This design was run with modified .lib files in place of the original ASAP7 PDK's. Gate delays, capacitances and power were changed (see the excerpt below), so these are not the results of the original ASAP7. The PDK's .lef, .gds and wire RC files are unchanged.

--- config.mk ---
export PLATFORM = asap7
export DESIGN_NAME = i2s_rx_deserializer
export DESIGN_NICKNAME = d
export VERILOG_FILES = /design/src/rtl/i2s_rx_deserializer.sv
export SDC_FILE = /design/constraint.sdc
export NUM_CORES = 1
export LEC_CHECK = 0
export ABC_CLOCK_PERIOD_IN_PS = 370
export BC_NLDM_LIB_FILES = /design/modified/asap7sc7p5t_AO_RVT_FF_nldm_211120.lib /design/modified/asap7sc7p5t_INVBUF_RVT_FF_nldm_220122.lib /design/modified/asap7sc7p5t_OA_RVT_FF_nldm_211120.lib /design/modified/asap7sc7p5t_SIMPLE_RVT_FF_nldm_211120.lib /design/modified/asap7sc7p5t_SEQ_RVT_FF_nldm_220123.lib
export BUFFER_PORTS_ARGS = -buffer_cell BUFx2_ASAP7_75t_R
export CELL_PAD_IN_SITES_DETAIL_PLACEMENT = 1
export CELL_PAD_IN_SITES_GLOBAL_PLACEMENT = 2
export CORE_MARGIN = 1.5
export CORE_UTILIZATION = 44
export CORNER = BC
export DETAILED_ROUTE_END_ITERATION = 8
export PLACE_DENSITY_LB_ADDON = 0.1
export SLEW_MARGIN = 10
export SYNTH_ARGS = -nofsm -noshare
export SYNTH_HDL_FRONTEND = slang
export SYNTH_SLANG_ARGS = --single-unit
--- constraint.sdc ---
# times in ps, capacitances in fF
create_clock -name clk_i -period 370 [get_ports clk_i]
set_clock_uncertainty 15 [all_clocks]
set_input_delay 74 -clock clk_i [delete_from_list [all_inputs] [get_ports clk_i]]
set_output_delay 74 -clock clk_i [all_outputs]
set_load 1 [all_outputs]
--- src/rtl/i2s_rx_deserializer.sv ---
// I2S receiver on the bit clock: captures PKT_WIDTH bits per slot and issues
// one mono (or left-only) sample per stereo frame as a one-cycle strobe.
module i2s_rx_deserializer #(
  parameter int unsigned PKT_WIDTH = 16,
  parameter bit          MONO_MIX  = 1'b1
) (
  input  logic                 clk_i,
  input  logic                 rst_n_i,
  input  logic                 lrck_i,
  input  logic                 sd_i,
  output logic [PKT_WIDTH-1:0] pkt_s_o,
  output logic                 pktValid_s_o,
  output logic                 frameErr_s_o
);

  localparam int unsigned CNT_W = $clog2(PKT_WIDTH + 1);

  typedef enum logic {SYNC, RUN} state_t;

  state_t               state, stateNext;
  logic                 lrckPrev;
  // Only the PKT_WIDTH-1 bits ahead of the completing bit are ever read; the
  // finished word is formed with the live sd_i.
  logic [PKT_WIDTH-2:0] shiftReg, shiftNext;
  logic [CNT_W-1:0]     bitCnt, bitCntNext;
  logic [PKT_WIDTH-1:0] leftWord, leftWordNext;
  logic                 leftOk, leftOkNext;
  logic [PKT_WIDTH-1:0] pktNext;
  logic                 pktValidNext, frameErrNext;

  logic                 lrckEdge, shiftEn, wordDone;
  logic [PKT_WIDTH-1:0] word;
  logic [PKT_WIDTH:0]   mixSum;

  assign lrckEdge = (lrck_i != lrckPrev);
  assign shiftEn  = (state == RUN) && (bitCnt < CNT_W'(PKT_WIDTH));
  assign wordDone = shiftEn && (bitCnt == CNT_W'(PKT_WIDTH - 1));
  assign word     = {shiftReg, sd_i};
  assign mixSum   = {leftWord[PKT_WIDTH-1], leftWord} + {word[PKT_WIDTH-1], word};

  always_ff @(posedge clk_i) begin
    if (!rst_n_i) state <= SYNC;
    else          state <= stateNext;
  end

  always_comb begin
    stateNext = state;
    if (state == SYNC && lrckEdge) stateNext = RUN;
  end

  always_comb begin
    shiftNext    = shiftReg;
    bitCntNext   = bitCnt;
    leftWordNext = leftWord;
    leftOkNext   = leftOk;
    pktNext      = pkt_s_o;
    pktValidNext = 1'b0;
    frameErrNext = 1'b0;

    if (shiftEn) begin
      shiftNext  = word[PKT_WIDTH-2:0];
      bitCntNext = bitCnt + CNT_W'(1);
    end

    // lrckPrev still names the slot that owns the bit sampled this cycle.
    if (wordDone) begin
      if (!lrckPrev) begin
        leftWordNext = word;
        leftOkNext   = 1'b1;
        if (!MONO_MIX) begin
          pktNext      = word;
          pktValidNext = 1'b1;
        end
      end else if (MONO_MIX && leftOk) begin
        pktNext      = PKT_WIDTH'(mixSum >> 1);
        pktValidNext = 1'b1;
        leftOkNext   = 1'b0;
      end
    end

    if (lrckEdge) begin
      bitCntNext = '0;
      if (state == RUN && bitCnt < CNT_W'(PKT_WIDTH - 1)) begin
        frameErrNext = 1'b1;
        if (!lrckPrev) leftOkNext = 1'b0;
      end
    end
  end

  always_ff @(posedge clk_i) begin
    lrckPrev <= lrck_i;
    if (!rst_n_i) begin
      shiftReg     <= '0;
      bitCnt       <= '0;
      leftWord     <= '0;
      leftOk       <= 1'b0;
      pkt_s_o      <= '0;
      pktValid_s_o <= 1'b0;
      frameErr_s_o <= 1'b0;
    end else begin
      shiftReg     <= shiftNext;
      bitCnt       <= bitCntNext;
      leftWord     <= leftWordNext;
      leftOk       <= leftOkNext;
      pkt_s_o      <= pktNext;
      pktValid_s_o <= pktValidNext;
      frameErr_s_o <= frameErrNext;
    end
  end

endmodule

--- asap7_excerpts/config.mk ---
# Some lines of asap7/config.mk
# A value set with ?= is a default, which the design's own settings replace.
export DONT_USE_CELLS          = *x1p*_ASAP7* *xp*_ASAP7*
export DONT_USE_CELLS          += SDF* ICG*
export MIN_ROUTING_LAYER       ?= M2
export MIN_CLK_ROUTING_LAYER   ?= M4
export MAX_ROUTING_LAYER       ?= M7
--- asap7_excerpts/tech.lef ---
# Some lines of asap7/lef/asap7_tech_1x_201209.lef
LAYER M1
  TYPE ROUTING ;
  DIRECTION VERTICAL ;
  PITCH 0.036 ;
  WIDTH 0.018 ;
END M1
LAYER M2
  TYPE ROUTING ;
  DIRECTION HORIZONTAL ;
  WIDTH 0.018 ;
  PITCH 0.045 0.036 ;
END M2
LAYER M3
  TYPE ROUTING ;
  DIRECTION VERTICAL ;
  PITCH 0.036 ;
  WIDTH 0.018 ;
END M3
LAYER M4
  TYPE ROUTING ;
  DIRECTION HORIZONTAL ;
  PITCH 0.048 ;
  WIDTH 0.024 ;
END M4
LAYER M5
  TYPE ROUTING ;
  DIRECTION VERTICAL ;
  PITCH 0.048 ;
  WIDTH 0.024 ;
END M5
LAYER M6
  TYPE ROUTING ;
  DIRECTION HORIZONTAL ;
  PITCH 0.064 ;
  WIDTH 0.032 ;
END M6
LAYER M7
  TYPE ROUTING ;
  DIRECTION VERTICAL ;
  PITCH 0.064 ;
  WIDTH 0.032 ;
  TYPE ROUTING ;
  DIRECTION VERTICAL ;
END M7
# Some lines of asap7/lef/asap7sc7p5t_28_R_1x_220121a.lef
SITE asap7sc7p5t
  CLASS CORE ;
  SIZE 0.054 BY 0.270 ;
END asap7sc7p5t
--- asap7_excerpts/setRC.tcl ---
# Some lines of asap7/setRC.tcl
# kohm/um and fF/um, for estimates until the routed wires are extracted.
set_layer_rc -layer M2 -resistance 4.62311E-02 -capacitance 1.84542E-01
set_layer_rc -layer M3 -resistance 3.63251E-02 -capacitance 1.53955E-01
set_layer_rc -layer M4 -resistance 2.03083E-02 -capacitance 1.89434E-01
set_layer_rc -layer M5 -resistance 1.93005E-02 -capacitance 1.71593E-01
set_layer_rc -layer M6 -resistance 1.18619E-02 -capacitance 1.76146E-01
set_layer_rc -layer M7 -resistance 1.25311E-02 -capacitance 1.47030E-01
set_wire_rc -signal -resistance 3.23151E-02 -capacitance 1.73323E-01
set_wire_rc -clock -resistance 5.13971E-02 -capacitance 1.44549E-01
--- asap7_excerpts/modified/cells.lib ---
/* modified .lib (not the original values) */
/* Excerpt of the modified library that the flow read. Cells: for some kinds of gate, the type with
   the most total area after synthesis of run 1. It also covers part of the worst setup path after
   layout of run 1. Delay tables are given for some arcs of that path, cut to the rows and columns
   near its slews and loads. Where several tables fit an arc's edges, the slowest sets its delay;
   tables that set no delay on this path are left out. Further tables are examples, with their first
   few index points only. All files have the units and conditions of the first. Everything else is
   left out. */
/* /design/modified/asap7sc7p5t_AO_RVT_FF_nldm_211120.lib (modified) */
library (asap7sc7p5t_AO_RVT_FF_nldm_211120) {
  delay_model : table_lookup;
  capacitive_load_unit (1,ff);
  leakage_power_unit : "1pW";
  time_unit : "1ps";
  voltage_unit : "1V";
  nom_voltage : 0.77;
  lu_table_template (delay_template_7x7_x1) {
    variable_1 : input_net_transition;
    variable_2 : total_output_net_capacitance;
  }
  cell (AO211x2_ASAP7_75t_R) {
    area : 0.23328;
    pin (Y) {
      direction : output;
      function : "(A1 * A2) + (B) + (C)";
      timing () {
        related_pin : "B";
        timing_sense : positive_unate;
        timing_type : combinational;
        when : "(A1 * !A2 * !C)";
        cell_rise (delay_template_7x7_x1) {
          index_1 ("5, 10, 20");
          index_2 ("1.44, 2.88, 5.76");
          values ( \
            "10.9364, 12.5449, 15.2905", \
            "11.8235, 13.4286, 16.1677", \
            "13.7765, 15.3736, 18.1124" \
          );
        }
      }
    }
    pin (A1) {
      direction : input;
      capacitance : 1.21883;
      rise_capacitance : 1.19983;
      fall_capacitance : 1.21883;
    }
    pin (A2) {
      direction : input;
      capacitance : 1.15495;
      rise_capacitance : 1.14399;
      fall_capacitance : 1.15495;
    }
    pin (B) {
      direction : input;
      capacitance : 1.10262;
      rise_capacitance : 1.08393;
      fall_capacitance : 1.10262;
    }
    pin (C) {
      direction : input;
      capacitance : 1.15176;
      rise_capacitance : 1.15176;
      fall_capacitance : 1.14931;
    }
  }
  cell (AO21x1_ASAP7_75t_R) {
    area : 0.08748;
    leakage_power () {
      value : 127.944;
    }
    pin (Y) {
      direction : output;
      function : "(A1 * A2) + (B)";
    }
    pin (A1) {
      direction : input;
      capacitance : 0.75641;
      rise_capacitance : 0.75641;
      fall_capacitance : 0.746148;
    }
    pin (A2) {
      direction : input;
      capacitance : 0.773691;
      rise_capacitance : 0.773691;
      fall_capacitance : 0.773481;
    }
    pin (B) {
      direction : input;
      capacitance : 0.774045;
      rise_capacitance : 0.764718;
      fall_capacitance : 0.774045;
    }
  }
}
/* /design/modified/asap7sc7p5t_INVBUF_RVT_FF_nldm_220122.lib (modified) */
library (asap7sc7p5t_INVBUF_RVT_FF_nldm_211120) {
  lu_table_template (delay_template_7x7_x1) {
    variable_1 : input_net_transition;
    variable_2 : total_output_net_capacitance;
  }
  cell (BUFx2_ASAP7_75t_R) {
    area : 0.0729;
    leakage_power () {
      value : 133.947;
    }
    pin (Y) {
      direction : output;
      function : "A";
      timing () {
        related_pin : "A";
        timing_sense : positive_unate;
        timing_type : combinational;
        cell_rise (delay_template_7x7_x1) {
          index_1 ("5, 10");
          index_2 ("1.44, 2.88, 5.76");
          values ( \
            "10.6514, 12.571, 15.9749", \
            "11.9312, 13.846, 17.252" \
          );
        }
      }
    }
    pin (A) {
      direction : input;
      capacitance : 0.755925;
      rise_capacitance : 0.755925;
      fall_capacitance : 0.755485;
    }
  }
  cell (INVx1_ASAP7_75t_R) {
    area : 0.04374;
    leakage_power () {
      value : 31.6377;
    }
    pin (Y) {
      direction : output;
      function : "!A";
      timing () {
        related_pin : "A";
        timing_sense : negative_unate;
        timing_type : combinational;
        cell_fall (delay_template_7x7_x1) {
          index_1 ("5, 10, 20");
          index_2 ("5.76, 11.52, 23.04");
          values ( \
            "15.2513, 27.6257, 52.331", \
            "16.7164, 29.0678, 53.7693", \
            "19.7618, 32.0249, 56.7633" \
          );
        }
      }
    }
    pin (A) {
      direction : input;
      capacitance : 0.642693;
      rise_capacitance : 0.642657;
      fall_capacitance : 0.642693;
    }
  }
}
/* /design/modified/asap7sc7p5t_OA_RVT_FF_nldm_211120.lib (modified) */
library (asap7sc7p5t_OA_RVT_FF_nldm_211120) {
  lu_table_template (delay_template_7x7_x1) {
    variable_1 : input_net_transition;
    variable_2 : total_output_net_capacitance;
  }
  power_lut_template (power_template_7x7_x1) {
    variable_1 : input_transition_time;
    variable_2 : total_output_net_capacitance;
  }
  cell (OA211x2_ASAP7_75t_R) {
    area : 0.11664;
    leakage_power () {
      value : 215.345;
    }
    pin (Y) {
      direction : output;
      function : "(A1 * B * C) + (A2 * B * C)";
      timing () {
        related_pin : "A1";
        timing_sense : positive_unate;
        timing_type : combinational;
        cell_rise (delay_template_7x7_x1) {
          index_1 ("5, 10");
          index_2 ("1.44, 2.88");
          values ( \
            "14.9064, 17.1275", \
            "15.9996, 18.147" \
          );
        }
      }
      internal_power () {
        related_pin : "C";
        when : "(!A1 * A2 * B)";
        rise_power (power_template_7x7_x1) {
          index_1 ("5, 10, 20");
          index_2 ("1.44, 2.88");
          values ( \
            "0.316851, 0.325134", \
            "0.313913, 0.321915", \
            "0.310266, 0.317027" \
          );
        }
      }
    }
    pin (A1) {
      direction : input;
      capacitance : 0.551989;
      rise_capacitance : 0.547372;
      fall_capacitance : 0.551989;
    }
    pin (A2) {
      direction : input;
      capacitance : 0.581827;
      rise_capacitance : 0.581468;
      fall_capacitance : 0.581827;
    }
    pin (B) {
      direction : input;
      capacitance : 0.445757;
      rise_capacitance : 0.445757;
      fall_capacitance : 0.438897;
    }
    pin (C) {
      direction : input;
      capacitance : 0.456206;
      rise_capacitance : 0.456206;
      fall_capacitance : 0.447925;
    }
  }
}
/* /design/modified/asap7sc7p5t_SIMPLE_RVT_FF_nldm_211120.lib (modified) */
library (asap7sc7p5t_SIMPLE_RVT_FF_nldm_250407) {
  lu_table_template (delay_template_7x7) {
    variable_1 : input_net_transition;
    variable_2 : total_output_net_capacitance;
  }
  power_lut_template (power_template_7x7) {
    variable_1 : input_transition_time;
    variable_2 : total_output_net_capacitance;
  }
  cell (AND2x2_ASAP7_75t_R) {
    area : 0.08748;
    cell_leakage_power : 101.442;
    leakage_power () {
      value : 101.442;
    }
    pin (Y) {
      direction : output;
      function : "(A * B)";
      timing () {
        related_pin : "A";
        timing_sense : positive_unate;
        timing_type : combinational;
        cell_rise (delay_template_7x7) {
          index_1 ("5, 10");
          index_2 ("1.44, 2.88");
          values ( \
            "7.91629, 9.2718", \
            "8.44468, 9.79889" \
          );
        }
      }
    }
    pin (A) {
      direction : input;
      capacitance : 0.763461;
      rise_capacitance : 0.763461;
      fall_capacitance : 0.748219;
    }
    pin (B) {
      direction : input;
      capacitance : 0.778965;
      rise_capacitance : 0.777788;
      fall_capacitance : 0.778965;
    }
  }
  cell (MAJx2_ASAP7_75t_R) {
    area : 0.13122;
    cell_leakage_power : 153.564;
    leakage_power () {
      value : 153.564;
    }
    pin (Y) {
      direction : output;
      function : "(A * B) + (A * C) + (B * C)";
      timing () {
        related_pin : "A";
        timing_sense : positive_unate;
        timing_type : combinational;
        cell_rise (delay_template_7x7) {
          index_1 ("5, 10, 20");
          index_2 ("1.44, 2.88, 5.76");
          values ( \
            "8.70782, 10.055, 12.3597", \
            "9.46462, 10.8098, 13.1088", \
            "10.9617, 12.3028, 14.5966" \
          );
        }
      }
    }
    pin (A) {
      direction : input;
      capacitance : 0.699694;
      rise_capacitance : 0.699694;
      fall_capacitance : 0.69937;
    }
    pin (B) {
      direction : input;
      capacitance : 1.32574;
      rise_capacitance : 1.31403;
      fall_capacitance : 1.32574;
    }
    pin (C) {
      direction : input;
      capacitance : 1.14168;
      rise_capacitance : 1.13898;
      fall_capacitance : 1.14168;
    }
  }
  cell (NAND2x1_ASAP7_75t_R) {
    area : 0.08748;
    cell_leakage_power : 98.5808;
    leakage_power () {
      value : 98.5808;
    }
    pin (Y) {
      direction : output;
      function : "(!A) + (!B)";
      timing () {
        related_pin : "A";
        timing_sense : negative_unate;
        timing_type : combinational;
        cell_rise (delay_template_7x7) {
          index_1 ("10, 20");
          index_2 ("0.72, 1.44");
          values ( \
            "4.69699, 5.7041", \
            "6.14715, 7.34545" \
          );
        }
      }
      internal_power () {
        related_pin : "B";
        rise_power (power_template_7x7) {
          index_1 ("5, 10");
          index_2 ("0.72, 1.44, 2.88");
          values ( \
            "0.240863, 0.263341, 0.283908", \
            "0.219681, 0.239183, 0.261867" \
          );
        }
      }
    }
    pin (A) {
      direction : input;
      capacitance : 1.44583;
      rise_capacitance : 1.44583;
      fall_capacitance : 1.40072;
    }
    pin (B) {
      direction : input;
      capacitance : 1.44794;
      rise_capacitance : 1.44578;
      fall_capacitance : 1.44794;
    }
  }
  cell (NOR2x1_ASAP7_75t_R) {
    area : 0.08748;
    cell_leakage_power : 81.195;
    leakage_power () {
      value : 81.195;
    }
    pin (Y) {
      direction : output;
      function : "(!A * !B)";
      timing () {
        related_pin : "A";
        timing_sense : negative_unate;
        timing_type : combinational;
        cell_rise (delay_template_7x7) {
          index_1 ("5, 10");
          index_2 ("0.72, 1.44, 2.88");
          values ( \
            "5.56019, 7.10824, 10.136", \
            "6.55892, 8.15638, 11.1993" \
          );
        }
      }
    }
    pin (A) {
      direction : input;
      capacitance : 1.26375;
      rise_capacitance : 1.22119;
      fall_capacitance : 1.26375;
    }
    pin (B) {
      direction : input;
      capacitance : 1.28086;
      rise_capacitance : 1.28086;
      fall_capacitance : 1.27859;
    }
  }
  cell (OR3x1_ASAP7_75t_R) {
    area : 0.08748;
    cell_leakage_power : 109.21;
    leakage_power () {
      value : 109.21;
    }
    pin (Y) {
      direction : output;
      function : "(A) + (B) + (C)";
      timing () {
        related_pin : "C";
        timing_sense : positive_unate;
        timing_type : combinational;
        cell_fall (delay_template_7x7) {
          index_1 ("10, 20, 40");
          index_2 ("5.76, 11.52, 23.04");
          values ( \
            "24.3903, 33.963, 52.6714", \
            "25.5798, 35.1617, 53.8554", \
            "27.5839, 37.2023, 55.9103" \
          );
        }
      }
    }
    pin (A) {
      direction : input;
      capacitance : 0.738675;
      rise_capacitance : 0.738675;
      fall_capacitance : 0.737288;
    }
    pin (B) {
      direction : input;
      capacitance : 0.692901;
      rise_capacitance : 0.67965;
      fall_capacitance : 0.692901;
    }
    pin (C) {
      direction : input;
      capacitance : 0.730283;
      rise_capacitance : 0.715474;
      fall_capacitance : 0.730283;
    }
  }
  cell (OR3x2_ASAP7_75t_R) {
    area : 0.10206;
    pin (Y) {
      direction : output;
      function : "(A) + (B) + (C)";
      timing () {
        related_pin : "A";
        timing_sense : positive_unate;
        timing_type : combinational;
        cell_fall (delay_template_7x7) {
          index_1 ("20, 40, 80");
          index_2 ("2.88, 5.76, 11.52");
          values ( \
            "20.7985, 24.1037, 29.6502", \
            "24.6722, 27.9878, 33.5369", \
            "30.2978, 33.722, 39.4034" \
          );
        }
      }
    }
    pin (A) {
      direction : input;
      capacitance : 0.739665;
      rise_capacitance : 0.739665;
      fall_capacitance : 0.738496;
    }
    pin (B) {
      direction : input;
      capacitance : 0.692841;
      rise_capacitance : 0.67946;
      fall_capacitance : 0.692841;
    }
    pin (C) {
      direction : input;
      capacitance : 0.727051;
      rise_capacitance : 0.712316;
      fall_capacitance : 0.727051;
    }
  }
  cell (XOR2x2_ASAP7_75t_R) {
    area : 0.16038;
    cell_leakage_power : 201.882;
    leakage_power () {
      value : 201.882;
    }
    pin (Y) {
      direction : output;
      function : "(A * !B) + (!A * B)";
      timing () {
        related_pin : "A";
        timing_sense : non_unate;
        timing_type : combinational;
        cell_rise (delay_template_7x7) {
          index_1 ("5, 10");
          index_2 ("1.44, 2.88");
          values ( \
            "12.6743, 14.0928", \
            "13.4794, 14.9001" \
          );
        }
      }
    }
    pin (A) {
      direction : input;
      capacitance : 0.975909;
      rise_capacitance : 0.900345;
      fall_capacitance : 0.975909;
    }
    pin (B) {
      direction : input;
      capacitance : 1.06011;
      rise_capacitance : 1.06011;
      fall_capacitance : 1.0537;
    }
  }
}
/* /design/modified/asap7sc7p5t_SEQ_RVT_FF_nldm_220123.lib (modified) */
library (asap7sc7p5t_SEQ_RVT_FF_nldm_220123) {
  lu_table_template (delay_template_7x7) {
    variable_1 : input_net_transition;
    variable_2 : total_output_net_capacitance;
  }
  power_lut_template (passive_power_template_7x1) {
    variable_1 : input_transition_time;
  }
  cell (DFFHQNx1_ASAP7_75t_R) {
    area : 0.2916;
    leakage_power () {
      value : 275.777;
    }
    pin (QN) {
      direction : output;
      function : "IQN";
      timing () {
        related_pin : "CLK";
        timing_sense : non_unate;
        timing_type : rising_edge;
        cell_rise (delay_template_7x7) {
          index_1 ("20, 40, 80");
          index_2 ("2.88, 5.76");
          values ( \
            "25.2022, 30.126", \
            "27.2056, 32.1288", \
            "29.811, 34.7349" \
          );
        }
      }
    }
    pin (CLK) {
      direction : input;
      capacitance : 0.704713;
      rise_capacitance : 0.698556;
      fall_capacitance : 0.704713;
      internal_power () {
        when : "(!D * !QN)";
        fall_power (passive_power_template_7x1) {
          index_1 ("5, 10, 20");
          values ( \
            "0.985416, 0.977462, 0.970383" \
          );
        }
      }
    }
    pin (D) {
      direction : input;
      capacitance : 0.838823;
      rise_capacitance : 0.838823;
      fall_capacitance : 0.835996;
    }
    ff (IQN,IQNN) {
      clocked_on : "CLK";
      next_state : "!D";
    }
  }
}
Results with the modified .lib:
* The excerpt's cells in the synthesized netlist of run 1
** Cells by type
- DFFHQNx1 :: count 57, area of all instances 16.621 sq um
- OA211x2 :: count 48, area of all instances 5.599 sq um
- NAND2x1 :: count 39, area of all instances 3.412 sq um
- INVx1 :: count 49, area of all instances 2.143 sq um
- XOR2x2 :: count 13, area of all instances 2.085 sq um
- OR3x1 :: count 22, area of all instances 1.925 sq um
- MAJx2 :: count 9, area of all instances 1.181 sq um
- AND2x2 :: count 12, area of all instances 1.050 sq um
- BUFx2 :: count 10, area of all instances 0.729 sq um
- NOR2x1 :: count 8, area of all instances 0.700 sq um
- AO21x1 :: count 7, area of all instances 0.612 sq um
- AO211x2 :: count 1, area of all instances 0.233 sq um
- OR3x2 :: count 1, area of all instances 0.102 sq um
- other types (22) :: count 83, area of all instances 10.177 sq um
- total :: count 359, area of all instances 46.569 sq um

* Worst setup path after layout of run 1, arc by arc
Loads are pin plus wire capacitance. Wire resistance can move a delay away from a plain table lookup.
** Start of the path
- Path kind :: register to register
- Clock arrival at the launching flip-flop :: 40.3 ps
** Arcs
- DFFHQNx1 :: arc CLK -> QN, edges rise -> rise, wire delay to the input 0.0 ps, input transition 22.5 ps, fanout 4, output load 4.02 fF, cell delay 27.3 ps, arrival at the output 67.5 ps
- INVx1 :: arc A -> Y, edges rise -> fall, wire delay to the input 0.2 ps, input transition 18.1 ps, fanout 16, output load 15.41 fF, cell delay 38.3 ps, arrival at the output 106.1 ps
- OR3x2 :: arc A -> Y, edges fall -> fall, wire delay to the input 0.9 ps, input transition 77.9 ps, fanout 6, output load 7.42 fF, cell delay 34.6 ps, arrival at the output 141.6 ps
- OR3x1 :: arc C -> Y, edges fall -> fall, wire delay to the input 1.1 ps, input transition 19.9 ps, fanout 18, output load 20.34 fF, cell delay 44.4 ps, arrival at the output 187.1 ps
- OR4x1 :: arc C -> Y, edges fall -> fall, wire delay to the input 2.3 ps, input transition 81.4 ps, fanout 1, output load 1.64 fF, cell delay 27.3 ps, arrival at the output 216.8 ps
- NAND2x1 :: arc A -> Y, edges fall -> rise, wire delay to the input 0.2 ps, input transition 11.3 ps, fanout 1, output load 1.13 fF, cell delay 5.5 ps, arrival at the output 222.4 ps
- AO211x2 :: arc B -> Y, edges rise -> rise, wire delay to the input 0.1 ps, input transition 6.3 ps, fanout 1, output load 0.89 fF, cell delay 10.5 ps, arrival at the output 233.0 ps
** At the end point
- Data arrival time :: 233.1 ps
- Required time :: 390.8 ps
- Setup slack :: 157.7 ps

Results with the modified .lib:
==> results of run 1 <==
==> kinds of logic (layout without fill, tap and decap cells) <==
kind of cell | after synthesis | count (layout) | synth area share
xor+xnor | 25 | 25 | 0.0861
buf+inv | 66 | 86 | 0.0786
fa+ha+maj | 11 | 11 | 0.0341
compound gates | 83 | 83 | 0.211
simple gates | 117 | 117 | 0.233
flops | 57 | 57 | 0.357
==> metal layers <==
layer / GRT usage / up-vias / wire length [um]
M1: - / 1256 / -
M2: 0.145 / 1753 / 391
M3: 0.113 / 86 / 393
M4: 0.0153 / 23 / 36
M5: 0.0214 / 0 / 21
M6: 0 / 0 / 0
M7: 0 / - / 0
==> power groups by stage <==
| stage | sequential, uW | clock, uW | combinational, uW |
|---|---|---|---|
| 2_1_floorplan | 345 | 0 | 59.9 |
| 3_3_place_gp | 348 | 0 | 62.7 |
| 3_5_place_dp | 348 | 0 | 62.8 |
| 4_1_cts | 335 | 190 | 62.9 |
| 5_1_grt | 336 | 197 | 65.6 |
| 6_report | 335 | 188 | 62.7 |
==> placed cells by master, fill, tap and decap left out, types with 6 or more instances in the layout <==
cell,instances
AND2x2,12
AND3x1,9
AO21x1,7
BUFx2,32
DFFHQNx1,57
INVx1,49
MAJx2,9
NAND2x1,39
NOR2x1,8
OA211x2,48
OA21x2,12
OR2x2,10
OR3x1,22
OR4x1,6
XNOR2x2,12
XOR2x2,13
==> metrics by stage <==
step,cell area (um2),util,hold WS (ps)
after floorplan,46.6,-,9.80
after global placement,48.7,0.476,10.5
after detailed placement,48.7,0.476,10.6
after CTS,50.1,0.488,10.8
after global routing,50.1,0.488,11.4
final,50.1,0.488,10.8
==> worst register-to-register path, stage delays in order, from the launching register on <==
cell and delay (ps):
DFFHQNx1 27, INVx1 39, OR3x2 35, OR3x1 46, OR4x1 30, NAND2x1 6
AO211x2 11
==> synth_stat cells (5+ instances only) <==
| cell type | n |
|---|---|
| AND3x1 | 9 |
| BUFx2 | 10 |
| AND4x1 | 5 |
| OR4x1 | 6 |
| MAJx2 | 9 |
| DFFHQNx1 | 57 |
| INVx1 | 49 |
| NOR2x1 | 8 |
| OA21x2 | 12 |
| OA211x2 | 48 |
| OR3x1 | 22 |
| OAI21x1 | 5 |
| XOR2x2 | 13 |
| OR2x2 | 10 |
| NAND2x1 | 39 |
| AO21x1 | 7 |
| AND2x2 | 12 |
| XNOR2x2 | 12 |
==> sequential cells by signal, summed over array words and instances, names as in the netlist <==
signal / flops
pktValid_s_o: 1
frameErr_s_o: 1
lrckPrev: 1
leftOk: 1
shiftReg: 15
state: 1
leftWord: 16
bitCnt: 5
pkt_s_o: 16
==> layout make-up <==
class	instances	area, um2	share of cell area
well taps	74	2.16	0.0431
flip-flops and latches	57	16.6	0.332
inverters	49	2.14	0.0428
clock inverters	2	0.175	0.00349
multi-input cells	236	26.3	0.525
clock buffers	14	1.15	0.0230
repair buffers	21	1.53	0.0306
==> path summary, 6_finish.rpt <==
kind,start,endpoint,slack (ps),cells past startpoint
worst max-delay path,bitCnt[4]$_SDFFE_PP0P_,pkt_s_o[12]$_SDFFE_PN0P_,158,6
worst min-delay path,bitCnt[3]$_SDFFE_PP0P_,bitCnt[3]$_SDFFE_PP0P_,11,2
worst max register to register,bitCnt[4]$_SDFFE_PP0P_,pkt_s_o[12]$_SDFFE_PN0P_,158,6
worst min register to register,bitCnt[3]$_SDFFE_PP0P_,bitCnt[3]$_SDFFE_PP0P_,11,2
==> flow_summary.toml, run 1 <==
[die]
die_height_um = 13.3
ios = 22
dieArea_um2 = 177
start_util = 0.454
num_rows = 37
die_w_um = 13.3
core_area_um2 = 102

[clocking]
ctsRootBufferMaster = "BUFx2"
cts_hold_buf = 0
cts_max_path_buffers = 2
cts_buffers = 9
clkLatencyLatePin_ps = 41
clkSlewWorstSetupHoldPaths_ps = 22
cts_tree = "done"
htreeDepth = 3
cts_resized = 0
clock-sinks = 57
postCtsSetupBuffers = 0

[power_and_ir_drop]
seqPwrFrac = 0.572
internal_power_uw = 431
fin_total_pwr_uw = 585
p_per_area_nw_per_um2 = 11700
power_leakage_uw = 0.0537
switchingPower_uw = 154
power_frac_comb = 0.107
power.share.switching = 0.263
clkPwrFrac = 0.321
vdd_drop_max_v = 0.00249

[grt]
grt_max_degree = 56
track_usage = 0.0603
grt_pass1_wl_um = 1410
grt_pass1_vias = 2996
grt_overflow = 0

[worst_setup_path]
max_stage_delay_ps = 44
path_max_fanout = 18
cp.buffers_inverters = 1
cp-end-kind = "flip-flop"
path_cells = "INVx1 -> OR3x2 -> OR3x1 -> OR4x1 -> NAND2x1 -> AO211x2"
worstSetupPathType = "flip-flop to flip-flop"
start_kind = "flip-flop"
cp_top_family = "simple AND/OR/NAND/NOR gates"
required_ps = 391
cp.arrival_ps = 233
worst_path_max_delay_cell = "OR3x1"

[placement]
place_ws_ps = 128
port_buffers = 21
dp_cells = 437
routabilityCongestion = 0.513
hpwl_um = 591

[cells_and_area]
synthToLayoutAreaGrowth_pct = 7.51
antenna_cells = 0
drive_gt1_frac = 0.422
fillerInstances = 688
stdcell_count = 453
nNetsFinal = 380

[drt]
dr.pass1.iters = 4
route.detailed.drc = 0
drt-initial-drc-count = 85
routed_wl_um = 843
wl_per_cell_um = 1.86
vias = 3118
drtAntennaViolNets = 0
viasPerCell = 6.88

[synthesis]
synth_area_um2 = 46.6
synth_ff_type = "DFFHQNx1"
ys_seq_elements = 57
ys_types = 35
synth.area.top_cells = "DFFHQNx1 36%, OA211x2 12%, NAND2x1 7.3%"
synth_seq_area_share = 0.357
async_flop_share = 0
syn_area_per_cell_um2 = 0.130
synth_cells = 359
synth.largest_area_cell = "DFFHQNx1"
synthDominantCellAreaShare = 0.357
synth_nets = 365
ys.warnings.count = 1

[timing]
setup_viol = 0
worstMarginPinSlew_ps = 120
drv_slew = 0
rsz0062_at_grt = "no"
period_needed_ps = 212
fin_setup_tns_ps = 0
hold_viol_final = 0
slew_headroom = 0.625
max_freq_mhz = 4710
min_period_over_period = 0.574
finalWorstSetupSlack_ps = 158

[outcome]
outcome = "finished, final reports clean"

[min_path]
min_path_type = "flip-flop to flip-flop"

[run]
maxCapViolCount = 0
Power figures use the tool's default switching activity.
==> run 2, diff against run 1 <==
--- a/config.mk
+++ b/config.mk
@@ -5,13 +5,13 @@
 export SDC_FILE = /design/constraint.sdc
 export NUM_CORES = 1
 export LEC_CHECK = 0
-export ABC_CLOCK_PERIOD_IN_PS = 370
+export ABC_CLOCK_PERIOD_IN_PS = 220
 export BC_NLDM_LIB_FILES = /design/modified/asap7sc7p5t_AO_RVT_FF_nldm_211120.lib /design/modified/asap7sc7p5t_INVBUF_RVT_FF_nldm_220122.lib /design/modified/asap7sc7p5t_OA_RVT_FF_nldm_211120.lib /design/modified/asap7sc7p5t_SIMPLE_RVT_FF_nldm_211120.lib /design/modified/asap7sc7p5t_SEQ_RVT_FF_nldm_220123.lib
 export BUFFER_PORTS_ARGS = -buffer_cell BUFx2_ASAP7_75t_R
 export CELL_PAD_IN_SITES_DETAIL_PLACEMENT = 1
 export CELL_PAD_IN_SITES_GLOBAL_PLACEMENT = 2
 export CORE_MARGIN = 1.5
-export CORE_UTILIZATION = 44
+export CORE_UTILIZATION = 41
 export CORNER = BC
 export DETAILED_ROUTE_END_ITERATION = 8
 export PLACE_DENSITY_LB_ADDON = 0.1
==> constraint.sdc (replaced) <==
# times in ps, capacitances in fF
create_clock -name clk_i -period 220 [get_ports clk_i]
set_clock_uncertainty 15 [all_clocks]
set_input_delay 44 -clock clk_i [delete_from_list [all_inputs] [get_ports clk_i]]
set_output_delay 44 -clock clk_i [all_outputs]
set_load 1 [all_outputs]
Results with the modified .lib:
==> run 2 against run 1 <==
Net effect: fmax is 13% higher; count of clock-buffer cells in the layout up 1; sequential power increased by 68%; wire length grew 5.1%; critical endpoint is now pkt_s_o[14]$_SDFFE_PN0P_; first-iteration DRC count decreased by 15%.
==> flow_summary.toml, run 2 (same netlist as run 1, synthesis figures left out) <==
[placement]
routabilityCongestion = 0.502
hpwl_um = 645
port_buffers = 21

[timing]
period_needed_ps = 189
drv_slew = 0
hold_ws_ps = 4.12
min_period_over_period = 0.857
slew_headroom = 0.712
max_freq_mhz = 5300
worstMarginPinSlew_ps = 92.1
rsz0062_at_grt = "no"
fin_setup_tns_ps = 0
setup_viol = 0
hold_viol_final = 0

[power_and_ir_drop]
power_leakage_uw = 0.0550
power_frac_comb = 0.109
internal_power_uw = 775
seqPwrFrac = 0.553
vdd_drop_max_v = 0.00485
power.share.switching = 0.241
clkPwrFrac = 0.338
p_per_area_nw_per_um2 = 20100
switchingPower_uw = 246

[drt]
route.detailed.drc = 0
viasPerCell = 6.77
wl_per_cell_um = 1.91
vias = 3136
routed_wl_um = 886
dr.pass1.iters = 3
drt-initial-drc-count = 72
drtAntennaViolNets = 0

[cells_and_area]
final_common_cell = "DFFHQNx1"
nNetsFinal = 387
seq_area_um2 = 16.6
top_regs = "leftWord: 16 flops, pkt_s_o: 16 flops, shiftReg: 15 flops"
mostFrequentLayoutCells = "57 x DFFHQNx1, 49 x INVx1, 48 x OA211x2"
multiInputGateArea_um2 = 26.3
drive_gt1_frac = 0.431
synthToLayoutAreaGrowth_pct = 9.20
fillerInstances = 720
antenna_cells = 0

[worst_setup_path]
worstSetupPathType = "flip-flop to flip-flop"
start_kind = "flip-flop"
path_max_fanout = 6
cp-end-kind = "flip-flop"
required_ps = 239
cp.arrival_ps = 208

[clocking]
ctsRootBufferMaster = "BUFx4"
htreeDepth = 3
cts_max_path_buffers = 2
clkSlewWorstSetupHoldPaths_ps = 13
postCtsSetupBuffers = 0
cts_tree = "done"
cts_buffers = 9
clkLatencyLatePin_ps = 40
clock-sinks = 57
cts_resized = 0

[outcome]
outcome = "finished, final reports clean"

[die]
die_w_um = 13.7
core_area_um2 = 112
ios = 22
die_height_um = 13.7
num_rows = 39
start_util = 0.416
dieArea_um2 = 187

[grt]
track_usage = 0.0611
grt_pass1_wl_um = 1430
grt_max_degree = 33
grt_overflow = 0
grt_pass1_vias = 2984

[run]
maxCapViolCount = 0

[min_path]
min_path_type = "input port to flip-flop"
==> run 2: final timing paths <==
path	from	endpoint	slack (ps)	depth (start not counted)
worst max-delay path	shiftReg[1]$_SDFFE_PN0P_	pkt_s_o[14]$_SDFFE_PN0P_	31	9
worst min-delay path	lrck_i	lrckPrev$_DFF_P_	4	2
worst max register to register	shiftReg[1]$_SDFFE_PN0P_	pkt_s_o[14]$_SDFFE_PN0P_	31	9
worst min register to register	bitCnt[3]$_SDFFE_PP0P_	bitCnt[3]$_SDFFE_PP0P_	11	2
==> run 2: cell type report <==
type	instances	share of cell area
multi-input combinational	236	0.517
sequential	57	0.327
tap	78	0.0447
inverter	49	0.0421
timing repair buffer	28	0.0419
clock buffer	15	0.0275
==> run 2: stage by stage <==
step	cells	utilization	total power (uW)	area, um2	worst slack (ps)
after detailed placement	447	0.441	694	49.4	7.82
after global placement	447	0.441	693	49.4	8.54
after CTS	463	0.454	1030	50.9	30.8
after global routing	463	0.454	1040	50.9	25.4
final	463	0.454	1020	50.9	31.4
after floorplan	359	-	682	46.6	27.8
==> run 2: what timing repair did <==
action | CTS | global route
hold buffers | 1 | 0
setup endpoints to repair | 0 | 0
endpoints found under the hold margin | 1 | 0
==> run 2: metal layers <==
layer | track usage | vias up | routed length, um
M7 | 0 | - | 0
M3 | 0.119 | 79 | 434
M4 | 0.0205 | 21 | 39
M2 | 0.141 | 1767 | 396
M5 | 0.0173 | 0 | 16
M1 | - | 1269 | -
M6 | 0 | 0 | 0
==> run 2: worst max-delay path, stage by stage, from the launching register on <==
cell	delay (ps)
DFFHQNx1	28
OA211x2	20
AO21x1	14
OR4x1	21
AO21x1	14
OA211x2	21
NOR2x1	9
FAx1	19
NAND2x1	6
OA211x2	15
==> run 2: power groups by stage <==
stage | Clock, uW | Sequential, uW | Combinational (uW)
detailed placement | 0 | 582 | 112
floorplan | 0 | 581 | 101
CTS | 351 | 565 | 112
finish | 345 | 564 | 112
global route | 363 | 565 | 117
global placement | 0 | 582 | 111
==> run 3, diff against run 2 <==
--- a/config.mk
+++ b/config.mk
@@ -14,6 +14,7 @@
 export CORE_UTILIZATION = 41
 export CORNER = BC
 export DETAILED_ROUTE_END_ITERATION = 8
+export MAX_ROUTING_LAYER = M5
 export PLACE_DENSITY_LB_ADDON = 0.1
 export SLEW_MARGIN = 10
 export SYNTH_ARGS = -nofsm -noshare
Results with the modified .lib:
==> run 3 against run 2 <==
Net effect: hold slack improved by 4.3 ps; non-clock buffer count rose by 1; die area is the same; highest routed layer unchanged; sequential share of layout area decreased by 0.15 points; sequential cell count unchanged; combinational power about the same; setup slack got worse by 0.11 ps; register-to-register slack is essentially flat; first-iteration DRC count increased by 21%; fmax about the same; critical path depth unchanged.
==> flow_summary.toml, run 3 (same netlist as run 1, synthesis figures left out) <==
[outcome]
outcome = "finished, final reports clean"

[die]
ios = 22
die_w_um = 13.7
num_rows = 39
dieArea_um2 = 187
die_height_um = 13.7
start_util = 0.416
core_area_um2 = 112

[grt]
grt_pass1_wl_um = 1430
grt_pass1_vias = 2986
grt_max_degree = 33
track_usage = 0.0795
grt_overflow = 0

[placement]
port_buffers = 21
hpwl_um = 642
place_ws_ps = 7.40
routabilityCongestion = 0.523
dpl_cell_area_um2 = 49.4

[drt]
viasPerCell = 6.66
vias = 3097
wl_per_cell_um = 1.88
routed_wl_um = 874
wl_m4_um = 40
wl_m2_um = 393
wl_m3_um = 415
route.detailed.drc = 0
drt-initial-drc-count = 87
drtAntennaViolNets = 0
dr.pass1.iters = 4

[timing]
rsz0062_at_grt = "no"
period_needed_ps = 189
slew_headroom = 0.711
fin_setup_tns_ps = 0
hold_viol_final = 0
worstMarginPinSlew_ps = 92.4
drv_slew = 0
min_period_over_period = 0.858
max_freq_mhz = 5300
setup_viol = 0
finalWorstSetupSlack_ps = 31.3

[cells_and_area]
final_util = 0.456
top_regs = "leftWord: 16 flops, pkt_s_o: 16 flops, shiftReg: 15 flops"
final_common_cell = "DFFHQNx1"
nNetsFinal = 388
synthToLayoutAreaGrowth_pct = 9.70
mostFrequentLayoutCells = "57 x DFFHQNx1, 49 x INVx1, 48 x OA211x2"
antenna_cells = 0
final_area_um2 = 51.1
drive_gt1_frac = 0.434

[worst_setup_path]
worstSetupPathType = "flip-flop to flip-flop"
required_ps = 241
r2r_setup_slack_ps = 31
cp.arrival_ps = 209
path_max_fanout = 6
cp-end-kind = "flip-flop"
start_kind = "flip-flop"

[clocking]
clkSlewWorstSetupHoldPaths_ps = 16
cts_tree = "done"
cts_buffers = 9
clock-sinks = 57
cts_hold_buf = 1
cts_resized = 0
htreeDepth = 3
ctsRootBufferMaster = "BUFx4"
postCtsSetupBuffers = 0
clkLatencyLatePin_ps = 41
cts_max_path_buffers = 2

[min_path]
min_path_type = "input port to flip-flop"

[run]
maxCapViolCount = 0

[power_and_ir_drop]
power_leakage_uw = 0.0551
p_per_area_nw_per_um2 = 20200
vdd_drop_max_v = 0.00633
==> run 3: changes by cell type in the layout (fill, tap and decap cells not counted), sizes merged <==
cell,previous run,this run
INV,49,55
BUF,43,39
==> run 3: per-layer routing <==
metal / vias to the layer above / GRT usage / part of all wire
M3: 97 / 0.120 / 0.47
M1: 1272 / - / -
M5: 0 / 0.0213 / 0.029
M6: 0 / - / 0
M2: 1704 / 0.138 / 0.45
M7: - / - / 0
M4: 24 / 0.0185 / 0.046
==> run 3: worst paths after layout <==
path | cells after the start | to | start
worst max-delay path | 9 | pkt_s_o[14]$_SDFFE_PN0P_ | shiftReg[1]$_SDFFE_PN0P_
worst min-delay path | 2 | leftWord[0]$_SDFFE_PN0P_ | sd_i
worst max register to register | 9 | pkt_s_o[14]$_SDFFE_PN0P_ | shiftReg[1]$_SDFFE_PN0P_
worst min register to register | 2 | bitCnt[3]$_SDFFE_PP0P_ | bitCnt[3]$_SDFFE_PP0P_
==> run 3: critical path: stages, from the launching register on <==
cell      delay, ps
DFFHQNx1         28
OA211x2          20
AO21x1           14
OR4x1            21
AO21x1           14
OA211x2          21
NOR2x1            9
FAx1             20
NAND2x1           5
OA211x2          15
==> run 3: stage by stage <==
| step | instances | total power, uW | hold WS [ps] |
|---|---|---|---|
| 6_report | 465 | 1030 | 8.39 |
| 5_1_grt | 465 | 1050 | 6.11 |
| 4_1_cts | 464 | 1030 | 1.42 |
| 3_5_place_dp | 447 | 694 | 10.6 |
| 3_3_place_gp | 447 | 693 | 10.6 |
| 2_1_floorplan | 359 | 682 | 9.80 |
==> run 3: layout make-up <==
class	count	area (um2)
repair buffers	29	2.20
clock inverters	6	0.525
clock buffers	10	1.04
multi-input cells	236	26.3
fillers	734	60.9
inverters	49	2.14
well taps	78	2.27
flip-flops and latches	57	16.6
==> run 3: power breakdown <==
| part | internal (uW) | leakage (uW) | switching [uW] |
|---|---|---|---|
| clock network | 153 | 0.00157 | 201 |
| logic | 54.6 | 0.0364 | 57.5 |
| registers | 547 | 0.0171 | 15.9 |
| total | 755 | 0.0551 | 275 |
